**config.mk**
```make
export PLATFORM = ihp-sg13g2
export DESIGN_NAME = pipe_hazard_ctrl
export DESIGN_NICKNAME = d
export VERILOG_FILES = /design/src/rtl/core_pkg.sv /design/src/rtl/load_use_detect.sv /design/src/rtl/pipe_hazard_ctrl.sv
export SDC_FILE = /design/constraint.sdc
export NUM_CORES = 1
export LEC_CHECK = 0
export BUFFER_PORTS_ARGS = -buffer_cell sg13g2_buf_2
export CAP_MARGIN = 5
export CORE_AREA = 25 25 88 91
export DETAILED_ROUTE_END_ITERATION = 6
export DIE_AREA = 0 0 113 116
export GPL_TIMING_DRIVEN = 0
export PLACE_DENSITY = 0.48
export SLEW_MARGIN = 20
export SYNTH_ARGS = -nofsm -noshare
export SYNTH_HDL_FRONTEND = slang
export SYNTH_SLANG_ARGS = --single-unit
```
**constraint.sdc**
```tcl
create_clock -name clk -period 1.1 [get_ports clk]
set_input_delay 0.22 -clock clk [delete_from_list [all_inputs] [get_ports clk]]
set_output_delay 0.22 -clock clk [all_outputs]
set_load 0.005 [all_outputs]
```
**src/rtl/core_pkg.sv**
```systemverilog
// Shared core definitions: register address width and the hazard-controller FSM states.
package core_pkg;

    localparam int REG_ADDR_W = 3;

    typedef enum logic [1:0] {
        ST_RUN   = 2'd0,
        ST_DRAIN = 2'd1,
        ST_ENTER = 2'd2
    } state_t;

endpackage

```
**src/rtl/load_use_detect.sv**
```systemverilog
// Combinational load-use detector: the decode instruction reads a register the ALU-stage load writes.
module load_use_detect
    import core_pkg::*;
(
    input  logic                  ex_mem_read_i,
    input  logic [REG_ADDR_W-1:0] ex_rdst_i,
    input  logic [REG_ADDR_W-1:0] id_rsrc1_i,
    input  logic [REG_ADDR_W-1:0] id_rsrc2_i,
    input  logic                  id_use1_i,
    input  logic                  id_use2_i,
    output logic                  hazard_o
);

    logic hit1;
    logic hit2;

    // R0 is an ordinary register, so a full compare is needed for every address.
    assign hit1     = id_use1_i & (id_rsrc1_i == ex_rdst_i);
    assign hit2     = id_use2_i & (id_rsrc2_i == ex_rdst_i);
    assign hazard_o = ex_mem_read_i & (hit1 | hit2);

endmodule

```
**src/rtl/pipe_hazard_ctrl.sv**
```systemverilog
// Pipeline sequencing controller: drives buffer enables/flushes for load-use, branch,
// two-cycle memory and interrupt-entry hazards.
module pipe_hazard_ctrl
    import core_pkg::*;
#(
    parameter int DRAIN_CYCLES = 3,
    parameter int CNT_W        = 2
) (
    input  logic                  clk,
    input  logic                  rst,
    input  logic [REG_ADDR_W-1:0] id_rsrc1,
    input  logic [REG_ADDR_W-1:0] id_rsrc2,
    input  logic                  id_use1,
    input  logic                  id_use2,
    input  logic                  ex_mem_read,
    input  logic [REG_ADDR_W-1:0] ex_rdst,
    input  logic                  ex_branch_taken,
    input  logic                  mem_two_cycle,
    input  logic                  int_req,
    output logic                  pc_enable,
    output logic                  fd_enable,
    output logic                  de_enable,
    output logic                  em_enable,
    output logic                  fd_flush,
    output logic                  de_flush,
    output logic                  int_ack,
    output logic                  busy,
    output state_t                dbg_state
);

    state_t           state_q, state_d;
    logic [CNT_W-1:0] cnt_q, cnt_d;
    logic             int_pend_q, int_pend_d;
    logic             mem_wait_q, mem_wait_d;
    logic             load_use;
    logic             freeze;

    load_use_detect u_lud (
        .ex_mem_read_i (ex_mem_read),
        .ex_rdst_i     (ex_rdst),
        .id_rsrc1_i    (id_rsrc1),
        .id_rsrc2_i    (id_rsrc2),
        .id_use1_i     (id_use1),
        .id_use2_i     (id_use2),
        .hazard_o      (load_use)
    );

    // The second bus cycle of a two-cycle op is the one with mem_wait_q set.
    assign freeze = mem_two_cycle & ~mem_wait_q;

    always_comb begin
        pc_enable  = 1'b1;
        fd_enable  = 1'b1;
        de_enable  = 1'b1;
        em_enable  = 1'b1;
        fd_flush   = 1'b0;
        de_flush   = 1'b0;
        int_ack    = 1'b0;
        state_d    = state_q;
        cnt_d      = cnt_q;
        int_pend_d = int_pend_q | int_req;
        mem_wait_d = 1'b0;

        if (!rst) begin
            if (freeze) begin
                pc_enable  = 1'b0;
                fd_enable  = 1'b0;
                de_enable  = 1'b0;
                em_enable  = 1'b0;
                mem_wait_d = 1'b1;
            end else if (ex_branch_taken) begin
                fd_flush = 1'b1;
                de_flush = 1'b1;
                if (state_q == ST_DRAIN) cnt_d = CNT_W'(DRAIN_CYCLES);
            end else if (load_use) begin
                pc_enable = 1'b0;
                fd_enable = 1'b0;
                de_flush  = 1'b1;
            end else begin
                unique case (state_q)
                    ST_RUN: begin
                        if (int_pend_q | int_req) begin
                            state_d = ST_DRAIN;
                            cnt_d   = CNT_W'(DRAIN_CYCLES);
                        end
                    end
                    ST_DRAIN: begin
                        pc_enable = 1'b0;
                        fd_flush  = 1'b1;
                        if (cnt_q != '0) cnt_d = cnt_q - CNT_W'(1);
                        if (cnt_q == CNT_W'(1)) state_d = ST_ENTER;
                    end
                    ST_ENTER: begin
                        int_ack    = 1'b1;
                        fd_flush   = 1'b1;
                        // A request arriving in the entry cycle itself must survive the clear.
                        int_pend_d = int_req;
                        state_d    = ST_RUN;
                    end
                    default: state_d = ST_RUN;
                endcase
            end
        end
    end

    assign busy      = (state_q != ST_RUN) & ~rst;
    assign dbg_state = state_q;

    always_ff @(posedge clk) begin
        if (rst) begin
            state_q    <= ST_RUN;
            cnt_q      <= '0;
            int_pend_q <= 1'b0;
            mem_wait_q <= 1'b0;
        end else begin
            state_q    <= state_d;
            cnt_q      <= cnt_d;
            int_pend_q <= int_pend_d;
            mem_wait_q <= mem_wait_d;
        end
    end

endmodule

```
==> results of run 1 <==
-- cells in the mapped netlist (2+ instances only) --
| cell type | count |
|---|---|
| sg13g2_or2_1 | 2 |
| sg13g2_nand4_1 | 2 |
| sg13g2_a221oi_1 | 2 |
| sg13g2_nor4_1 | 3 |
| sg13g2_nand2_1 | 6 |
| sg13g2_and2_1 | 2 |
| sg13g2_nor3_1 | 2 |
| sg13g2_inv_1 | 5 |
| sg13g2_nor2_1 | 7 |
| sg13g2_nand2b_1 | 2 |
| sg13g2_dfrbpq_1 | 6 |
| sg13g2_a21oi_1 | 5 |
| sg13g2_xnor2_1 | 6 |
| sg13g2_o21ai_1 | 7 |
| sg13g2_nor2b_1 | 2 |
-- timing repair --
item | in CTS | in global routing
pin swaps | 9 | 8
hold endpoints to repair | 0 | 0
gates cloned | 0 | 0
gates resized for setup | 8 | 9
setup buffers | 6 | 6
endpoints found under the setup margin | 5 | 8
-- sequential cells by signal, summed over array words and instances (netlist names) --
name        cells
mem_wait_q      1
dbg_state       2
int_pend_q      1
cnt_q           2
-- cell type report --
class                           instances  share of cell area (%)
Tie cell                                6                    2.97
Buffer                                  2                    1.12
Clock buffer                            3                    1.86
Inverter                                5                    1.86
Sequential cell                         6                    20.1
Timing Repair Buffer                   40                    32.8
Multi-Input combinational cell         55                    39.3
-- per-layer routing --
| metal | GRT usage (%) | up-vias |
|---|---|---|
| Metal5 | 0 | - |
| Metal4 | 0 | 0 |
| Metal3 | 5.46 | 7 |
| Metal2 | 7.00 | 279 |
| Metal1 | - | 333 |
-- how the worst max path moves through the flow --
stage / to / slack, ps / cells past startpoint
global route: fd_flush / -170 / 8
floorplan: fd_enable / 110 / 5
global placement: de_flush / -140 / 7
CTS: fd_flush / -80 / 8
detailed placement: fd_enable / -150 / 7
finish: fd_flush / -80 / 8
-- where the power goes --
group	internal (mW)	total, mW	switching [mW]
registers	0.314	0.323	0.00920
logic	0.0890	0.156	0.0674
clock network	0.0537	0.108	0.0545
total	0.457	0.588	0.131
-- per-stage QoR --
step	setup slack, ps	area (um^2)	cells
after global placement	-144	1180	100
after floorplan	109	940	74
final	-81.5	1460	117
after global routing	-173	1460	117
after detailed placement	-149	1190	102
after CTS	-76.7	1350	111
-- logic make-up (layout without fill, tap and decap cells) --
kind of cell	Yosys count	in the layout	share of synthesized area (%)
and+or+nand+nor	33	33	33.9
AOI/OAI and AO/OA	16	16	18.3
buffers and inverters	7	50	4.82
xor gates and xnor gates	6	6	9.64
DFF	6	6	32.5
other	1	6	0.803
-- critical path: stages --
cell and delay, ps:
sg13g2_buf_16 60, sg13g2_xnor2_1 90, sg13g2_nand4_1 160, sg13g2_a21o_1 170, sg13g2_buf_2 90, sg13g2_a21oi_2 60, sg13g2_nor2_2 40, sg13g2_buf_2 80
==> metrics.sh, run 1 <==
NUMCTSBUFFERS=3
NUMBER_OF_BUFFER_CELLS_ADDED_ON_PRIMARY_PORTS=26
TIGHTEST_SLEW_PS=177
END_KIND='output pin'
MOST-COMMON-LAYOUT-CELLS='sg13g2_buf_2 (27), sg13g2_buf_1 (11), sg13g2_o21ai_1 (7)'
FINALSETUPVIOLCOUNT=6
MIN-DELAY-PATH-CLASS='in -> reg'
POWER.DENSITY_CELL_AREA_nW_PER_UM2=402
GLOBAL_ROUTING_USAGE_SUMMED_ACROSS_ALL_ROUTING_LAYERS_PCT=3.08
ANTENNA_CELLS_INSERTED=0
TRITONCTS_NUM_SINKS=6
GRT_PASS1_WL_UM=4290
POWER.LEAKAGE_nW=167
SYNTH_TOP_AREA_SHARE_PCT=32.5
CRITPATHKIND='in -> out'
ROUTED-VIA-COUNT=619
ROUTE.METAL4.WL_UM=64
MAXCAPVIOLATIONS=0
DIE_H_UM=116
R2R_SETUP_SLACK_PS=120
FINALSETUPTNS_PS=-252
WL_PER_CELL_UM=23.8
FLOORPLAN.ROWS=17
SYNTH_SEQUENTIAL_AREA_RATIO_PCT=32.5
SETUP.WORST_PATH.START='ex_rdst[2]'
FIN_HOLD_WS_PS=247
YS_TOP_CELLS_BY_AREA='sg13g2_dfrbpq_1 (33%), sg13g2_xnor2_1 (9.6%), sg13g2_o21ai_1 (7.0%)'
CTS_TREE='done'
FINALCRITPERIODSHARE_PCT=107
ANTENNA_VIOL_NETS_FINAL=0
BOUNDARYPINS=27
SYNTH_LARGEST_AREA_CELL='sg13g2_dfrbpq_1'
START_UTIL_PCT=22.5
VIAS_IN_THE_FIRST_GLOBAL_ROUTE=655
TIMING.FMAX_MHz=846
HOLD_START='rst'
MULTI_INPUT_COMB_AREA_UM2=575
OVERFLOW=0
AREA_GROWTH_PCT=62.0
MAXIMUM_NUMBER_OF_PINS_ON_ONE_NET_BEFORE_GLOBAL_ROUTE_REPAIR=9
PLACE.DETAILED.HPWL_UM=2150
YS_DOMINANT_REG_CELL='sg13g2_dfrbpq_1'
STARTING_DRT_DRC_COUNT=88
WORST-R2R-CELL-COUNT=5
DIE_X_UM=113
CTS_ROOT_BUFFER='sg13g2_buf_2'
ROUTEDLENGTHMETAL2_UM=1340
SYNTH.CELL_AREA_UM2=904
FLOORPLAN.DIE_AREA_UM2=13100
CLK_TRANSITION_REPORTED_PATHS_PS=40
CORE_REGION_AREA_UM2=4010
SIGNAL_ARRIVAL_TIME_AT_THE_WORST_ENDPOINT_PS=960
ROUTED.TOP_LAYER='Metal4'
YOSYS.CELL_TYPES.COUNT=25
FINAL.FILL_COUNT=270
CLOCK-SKEW-FINAL_PS=1.89
IRDROPWORSTVDD_mV=1.49
FINAL_CORE_UTIL_PCT=36.5
CTS-HOLD-FIX-BUFFERS=0
ANTENNA_FOUND_INITIAL=0
FAILED_CHECKS='negative setup slack'
WORSTPATHMAXFANOUT=3
MOST_COMMON_LIBRARY_CELL_IN_THE_LAYOUT_IGNORING_FILL_AND_TAPS='sg13g2_buf_2'
TAPCELL.INSERTED=0
FINALWIRELENGTH_UM=2790
SYN_AREA_PER_CELL_UM2=13.1
LAYOUT_SETUP_WS_PS=-81.5
FINALWEIGHTEDCONGESTION=0.533
FINAL-HOLD-VIOLATION-COUNT=0
DRCVIOLATIONCOUNT=0
CRITICAL_PATH.STARTPOINT_TYPE='primary input'
POST_SYNTHESIS_CELLS=69
POST_ROUTE_CELLS_DRIVE_ABOVE_1_SHARE_PCT=35.9
DR.PASS1.ITERS=2
FINAL_MAX_SLEW_VIOL_COUNT=0
POWER_uW=588
METAL3_WIRE_LENGTH_UM=1380
MIN_PERIOD_PS=1180
CLKLATENCYLATEPIN_PS=150
CTSLONGESTPATHBUFFERS=2
H-TREE-DEPTH=1
RR_ENDPOINT='dbg_state[1]'
SLEW-LIMIT-HEADROOM_PCT=93.0
RESULT_OF_THE_RUN='complete, but fails checks'
LAYOUT.AREA.SEQ_UM2=294
YS_SEQ_ELEMENTS=6
WHS_ENDPOINT='dbg_state[0]'
LAYOUT.NETS=136
RSZ0062_AT_GRT='yes'
YS.WARNINGS.COUNT=1
WORSTPATHREQUIRED_PS=880
NUMBER_OF_MAX_FANOUT_VIOLATIONS_IN_THE_FINAL_REPORT=0
VIAS_PER_CELL=5.29
TIMING.HOLD.WORST_PATH_DEPTH=2
R2R-START='dbg_state[0]'
Note: power is estimated with default switching activity, not from simulation.
==> inputs of run 2 (changes only) <==
--- a/config.mk
+++ b/config.mk
@@ -8,6 +8,7 @@
 export BUFFER_PORTS_ARGS = -buffer_cell sg13g2_buf_2
 export CAP_MARGIN = 5
 export CORE_AREA = 25 25 88 91
+export CTS_BUF_LIST = sg13g2_buf_8
 export DETAILED_ROUTE_END_ITERATION = 6
 export DIE_AREA = 0 0 113 116
 export GPL_TIMING_DRIVEN = 0
==> metrics.sh, run 2 (synthesized netlist as in run 1, its figures left out) <==
RESULT_OF_THE_RUN='complete, but fails checks'
FAILED_CHECKS='negative setup slack'
NUMBER_OF_BUFFER_CELLS_ADDED_ON_PRIMARY_PORTS=26
DRCVIOLATIONCOUNT=0
MAXCAPVIOLATIONS=0
DPL-INSTANCE-AREA_UM2=1190
CTS_TREE='done'
IRDROPWORSTVDD_mV=2.48
ROUTE.METAL4.WL_UM=44
CLOCK-SKEW-FINAL_PS=0.173
ANTENNA_FOUND_INITIAL=0
ROUTED-VIA-COUNT=600
CORE_REGION_AREA_UM2=4010
CRITPATHKIND='in -> out'
MAXIMUM_NUMBER_OF_PINS_ON_ONE_NET_BEFORE_GLOBAL_ROUTE_REPAIR=9
ANTENNA_CELLS_INSERTED=0
SETUP.WORST_PATH.START='ex_rdst[2]'
METAL3_WIRE_LENGTH_UM=1350
R2R-START='dbg_state[0]'
AREA_GROWTH_PCT=63.5
POST_ROUTE_CELLS_DRIVE_ABOVE_1_SHARE_PCT=36.0
CTS_ROOT_BUFFER='sg13g2_buf_8'
ANTENNA_VIOL_NETS_FINAL=0
DR.PASS1.ITERS=4
POWER.LEAKAGE_nW=168
STDCELL_COUNT=114
SLEW-LIMIT-HEADROOM_PCT=92.7
MOST-COMMON-LAYOUT-CELLS='sg13g2_buf_2 (25), sg13g2_buf_1 (8), sg13g2_o21ai_1 (7), sg13g2_buf_8 (7)'
FINAL.FILL_COUNT=266
LAYOUT.AREA.SEQ_UM2=294
SIGNAL_ARRIVAL_TIME_AT_THE_WORST_ENDPOINT_PS=960
FINAL-HOLD-VIOLATION-COUNT=0
FLOORPLAN.DIE_AREA_UM2=13100
DIE_H_UM=116
MOST_REPEATED_LIBRARY_CELL_ON_THE_CRITICAL_PATH='sg13g2_buf_2'
ROUTEDLENGTHMETAL2_UM=1260
WORSTPATHMAXFANOUT=3
CTSLONGESTPATHBUFFERS=2
NUMBER_OF_MAX_FANOUT_VIOLATIONS_IN_THE_FINAL_REPORT=0
CRITICAL_PATH_CELL_SEQUENCE='buf_16 > xnor2_1 > nand4_1 > a21o_1 > buf_2 > a21oi_2 > nor2_2 > buf_2'
MIN-DELAY-PATH-CLASS='in -> reg'
CLK_TRANSITION_REPORTED_PATHS_PS=20
WORSTPATHREQUIRED_PS=880
NUMCTSBUFFERS=3
FINALWIRELENGTH_UM=2660
TIGHTEST_SLEW_PS=183
LAYOUT_SETUP_WS_PS=-83.8
TRITONCTS_NUM_SINKS=6
DP_CELLS=102
LAYOUT.NETS=133
END_KIND='output pin'
MIN_PERIOD_PS=1180
TIMING.FMAX_MHz=845
DIE_X_UM=113
LONGEST_INDIVIDUAL_STAGE_DELAY_ON_THE_WORST_PATH_PS=170
GLOBAL_ROUTING_USAGE_SUMMED_ACROSS_ALL_ROUTING_LAYERS_PCT=3.00
VIAS_IN_THE_FIRST_GLOBAL_ROUTE=659
MOST_COMMON_LIBRARY_CELL_IN_THE_LAYOUT_IGNORING_FILL_AND_TAPS='sg13g2_buf_2'
PLACE.DETAILED.HPWL_UM=2150
FINAL_AREA_UM2=1480
CRITICAL_PATH.STARTPOINT_TYPE='primary input'
POWER.DENSITY_CELL_AREA_nW_PER_UM2=502
CLKLATENCYLATEPIN_PS=120
H-TREE-DEPTH=1
GRT_PASS1_WL_UM=4210
START_UTIL_PCT=22.5
RSZ0062_AT_GRT='yes'
FLOORPLAN.ROWS=17
VIAS_PER_CELL=5.26
FINALSETUPVIOLCOUNT=6
MULTI_INPUT_COMB_AREA_UM2=572
TAPCELL.INSERTED=0
OVERFLOW=0
SLOWEST_STAGE='sg13g2_a21o_1'
STARTING_DRT_DRC_COUNT=96
HOLD_START='rst'
FINAL_MAX_SLEW_VIOL_COUNT=0
FINALCRITPERIODSHARE_PCT=108
WL_PER_CELL_UM=23.3
BOUNDARYPINS=27
FINALWEIGHTEDCONGESTION=0.533
==> run 2: cell count changes in the layout (fill, tap and decap cells not counted), sizes merged <==
cell,delta
buf,-3
==> run 2: timing repair <==
action                     4_1_cts  5_1_grt
setup endpoints to repair        5        8
setup buffers                    6        3
hold endpoints to repair         0        0
hold buffers                     0        0
gates resized for setup          8        7
pin swaps                        9        7
==> run 2: critical path, delay by kind of cell <==
kind                   cells  cell delay [ps]
XOR/XNOR                   1               90
buffers and inverters      3              230
AO/OA/AOI/OAI              2              230
AND/OR/NAND/NOR            2              200
==> run 2: cell type report <==
class,instances,area share (%)
flip-flops and latches,6,19.9
tie cells,6,2.95
clock buffers,3,4.79
repair buffers,37,30.7
plain buffers,2,1.11
inverters,5,1.84
multi-input cells,55,38.7
==> run 2: final timing paths <==
kind	to	slack (ps)	depth (start not counted)
max	fd_flush	-80	8
min	dbg_state[0]	280	2
max reg2reg	dbg_state[1]	130	5
min reg2reg	cnt_q[1]	340	2
==> run 2: through the flow <==
step / power (mW) / TNS (ps) / setup WS [ps] / hold WS (ps) / utilization, %
finish: 0.741 / -293 / -83.8 / 277 / 36.8
floorplan: 0.390 / 0 / 109 / 273 / -
global placement: 0.443 / -540 / -144 / 335 / 29.3
detailed placement: 0.445 / -670 / -149 / 333 / 29.7
CTS: 0.741 / -260 / -76.7 / 274 / 34.8
global route: 0.788 / -940 / -176 / 288 / 36.8
==> run 2: metal layers <==
layer,share of wire [%],global-route usage (%)
Metal5,0,0
Metal4,1.7,0
Metal3,51,5.40
Metal2,48,6.68
==> run 2: power by group <==
part	internal (mW)	total, mW	switching (mW)
Combinational	0.0858	0.151	0.0651
Sequential	0.316	0.324	0.00863
Clock	0.200	0.266	0.0662
==> inputs of run 3 (changes only) <==
--- a/config.mk
+++ b/config.mk
@@ -13,6 +13,7 @@
 export DIE_AREA = 0 0 113 116
 export GPL_TIMING_DRIVEN = 0
 export PLACE_DENSITY = 0.48
+export SETUP_SLACK_MARGIN = 0.3
 export SLEW_MARGIN = 20
 export SYNTH_ARGS = -nofsm -noshare
 export SYNTH_HDL_FRONTEND = slang
==> metrics.sh, run 3 (synthesized netlist as in run 1, its figures left out) <==
LONGEST_INDIVIDUAL_STAGE_DELAY_ON_THE_WORST_PATH_PS=190
FINAL_CORE_UTIL_PCT=40.1
WORSTPATHMAXFANOUT=3
STARTING_DRT_DRC_COUNT=71
CLKLATENCYLATEPIN_PS=120
FINALWEIGHTEDCONGESTION=0.498
CTS_TREE='done'
RESULT_OF_THE_RUN='complete, but fails checks'
TRITONCTS_NUM_SINKS=6
FLOORPLAN.DIE_AREA_UM2=13100
GRT_PASS1_WL_UM=4160
IRDROPWORSTVDD_mV=5.91
ROUTEDLENGTHMETAL2_UM=1660
FINALSETUPVIOLCOUNT=6
CLK_TRANSITION_REPORTED_PATHS_PS=20
SLOWEST_STAGE='sg13g2_a21o_1'
ANTENNA_VIOL_NETS_FINAL=0
R2R-START='mem_wait_q'
PLACE.DETAILED.HPWL_UM=2150
POST_ROUTE_CELLS_DRIVE_ABOVE_1_SHARE_PCT=41.0
ROUTE.METAL4.WL_UM=32
TAPCELL.INSERTED=0
TIMING.CRITICAL_PATH.BUF_INV=3
SLEW-LIMIT-HEADROOM_PCT=91.9
WORSTPATHREQUIRED_PS=880
DIE_H_UM=116
FIN_HOLD_WS_PS=282
FAILED_CHECKS='negative setup slack'
ANTENNA_CELLS_INSERTED=0
ROUTED-VIA-COUNT=630
SETUP.WORST_PATH.END='fd_flush'
NUMCTSBUFFERS=3
SIGNAL_ARRIVAL_TIME_AT_THE_WORST_ENDPOINT_PS=1000
CTSLONGESTPATHBUFFERS=2
RR_ENDPOINT='dbg_state[1]'
END_KIND='output pin'
POWER.DENSITY_CELL_AREA_nW_PER_UM2=474
AREA_GROWTH_PCT=78.1
START_UTIL_PCT=22.5
ANTENNA_FOUND_INITIAL=0
MAXCAPVIOLATIONS=0
HOLD_START='rst'
POWER_uW=762
BOUNDARYPINS=27
FINALWIRELENGTH_UM=2860
WORST-R2R-CELL-COUNT=6
R2R_SETUP_SLACK_PS=150
NUMBER_OF_MAX_FANOUT_VIOLATIONS_IN_THE_FINAL_REPORT=0
CTS_ROOT_BUFFER='sg13g2_buf_8'
FINALCRITPERIODSHARE_PCT=111
DPL-INSTANCE-AREA_UM2=1210
MOST_REPEATED_LIBRARY_CELL_ON_THE_CRITICAL_PATH='sg13g2_buf_2'
FINAL.FILL_COUNT=266
CLOCK-SKEW-FINAL_PS=0.580
GLOBAL_ROUTING_USAGE_SUMMED_ACROSS_ALL_ROUTING_LAYERS_PCT=2.99
MOST_COMMON_LIBRARY_CELL_IN_THE_LAYOUT_IGNORING_FILL_AND_TAPS='sg13g2_buf_2'
VIAS_IN_THE_FIRST_GLOBAL_ROUTE=631
FLOORPLAN.ROWS=17
DRCVIOLATIONCOUNT=0
WL_PER_CELL_UM=23.4
DIE_X_UM=113
FINAL-HOLD-VIOLATION-COUNT=0
FINAL_MAX_SLEW_VIOL_COUNT=0
MOST-COMMON-LAYOUT-CELLS='sg13g2_buf_2 (24), sg13g2_buf_1 (14), sg13g2_buf_8 (10), sg13g2_o21ai_1 (7)'
DR.PASS1.ITERS=3
NUMBER_OF_BUFFER_CELLS_ADDED_ON_PRIMARY_PORTS=26
H-TREE-DEPTH=1
TIMING.FMAX_MHz=817
METAL3_WIRE_LENGTH_UM=1170
TIGHTEST_SLEW_PS=204
CRITICAL_PATH.STARTPOINT_TYPE='primary input'
CRITICAL_PATH_CELL_SEQUENCE='buf_2 > xnor2_1 > nand4_1 > a21o_1 > buf_1 > a21oi_1 > nor2_1 > buf_2'
CRITPATHKIND='in -> out'
OVERFLOW=0
RSZ0062_AT_GRT='yes'
CORE_REGION_AREA_UM2=4010
CTS-HOLD-FIX-BUFFERS=0
POWER.LEAKAGE_nW=161
SETUP.WORST_PATH.START='id_rsrc1[2]'
FINAL_AREA_UM2=1610
TIMING.CRITICAL_PATH.DEPTH=8
MAXIMUM_NUMBER_OF_PINS_ON_ONE_NET_BEFORE_GLOBAL_ROUTE_REPAIR=9
MIN_PERIOD_PS=1220
LAYOUT.NETS=141
VIAS_PER_CELL=5.16
CRITICAL_PATH.TOP_DELAY_FAMILY='compound AO/OA/AOI/OAI gates'
LAYOUT_SETUP_WS_PS=-123
MIN-DELAY-PATH-CLASS='in -> reg'
-- run 3: cell count changes in the layout (fill, tap and decap cells not counted), moves of 2 or more --
| cell | previous run | this run |
|---|---|---|
| sg13g2_buf_1 | 8 | 14 |
| sg13g2_buf_8 | 7 | 10 |
| sg13g2_dfrbpq_1 | 6 | 4 |
| sg13g2_dfrbpq_2 | 0 | 2 |
-- run 3: area by class of cell --
| class | instances | area (um^2) | share of cell area (%) |
|---|---|---|---|
| buffer | 2 | 16.3 | 1.01 |
| clock buffer | 3 | 70.8 | 4.40 |
| inverter | 5 | 29.0 | 1.80 |
| multi-input combinational | 55 | 593 | 36.9 |
| sequential | 6 | 298 | 18.5 |
| tie | 6 | 43.5 | 2.71 |
| timing repair buffer | 45 | 559 | 34.7 |
-- run 3: report_power, final --
group / internal, mW / switching [mW] / total (mW)
Clock: 0.200 / 0.0689 / 0.269
Sequential: 0.317 / 0.00882 / 0.326
Combinational: 0.0972 / 0.0706 / 0.168
-- run 3: metal layers --
layer,share of wire (%),track usage [%]
Metal2,58,7.63
Metal3,41,4.62
Metal4,1.1,0
Metal5,0,0
-- run 3: what timing repair did --
item / in CTS / in global routing
gates resized for setup: 15 / 7
endpoints found under the setup margin: 13 / 13
pin swaps: 14 / 10
setup buffers: 10 / 7
-- run 3: through the flow --
stage | setup TNS, ps | worst slack [ps] | cells
after global placement | -544 | -168 | 100
after global routing | -1130 | -215 | 122
after detailed placement | -580 | -163 | 102
after floorplan | 0 | 124 | 74
final | -407 | -123 | 122
after CTS | -348 | -83.7 | 115
-- run 3: worst min path at each step --
stage                         to  slack (ps)  cells after the start
floorplan           dbg_state[0]         270                      1
global placement        cnt_q[1]         340                      2
detailed placement      cnt_q[1]         340                      2
CTS                 dbg_state[0]         270                      2
global route        dbg_state[0]         290                      2
finish              dbg_state[0]         280                      2
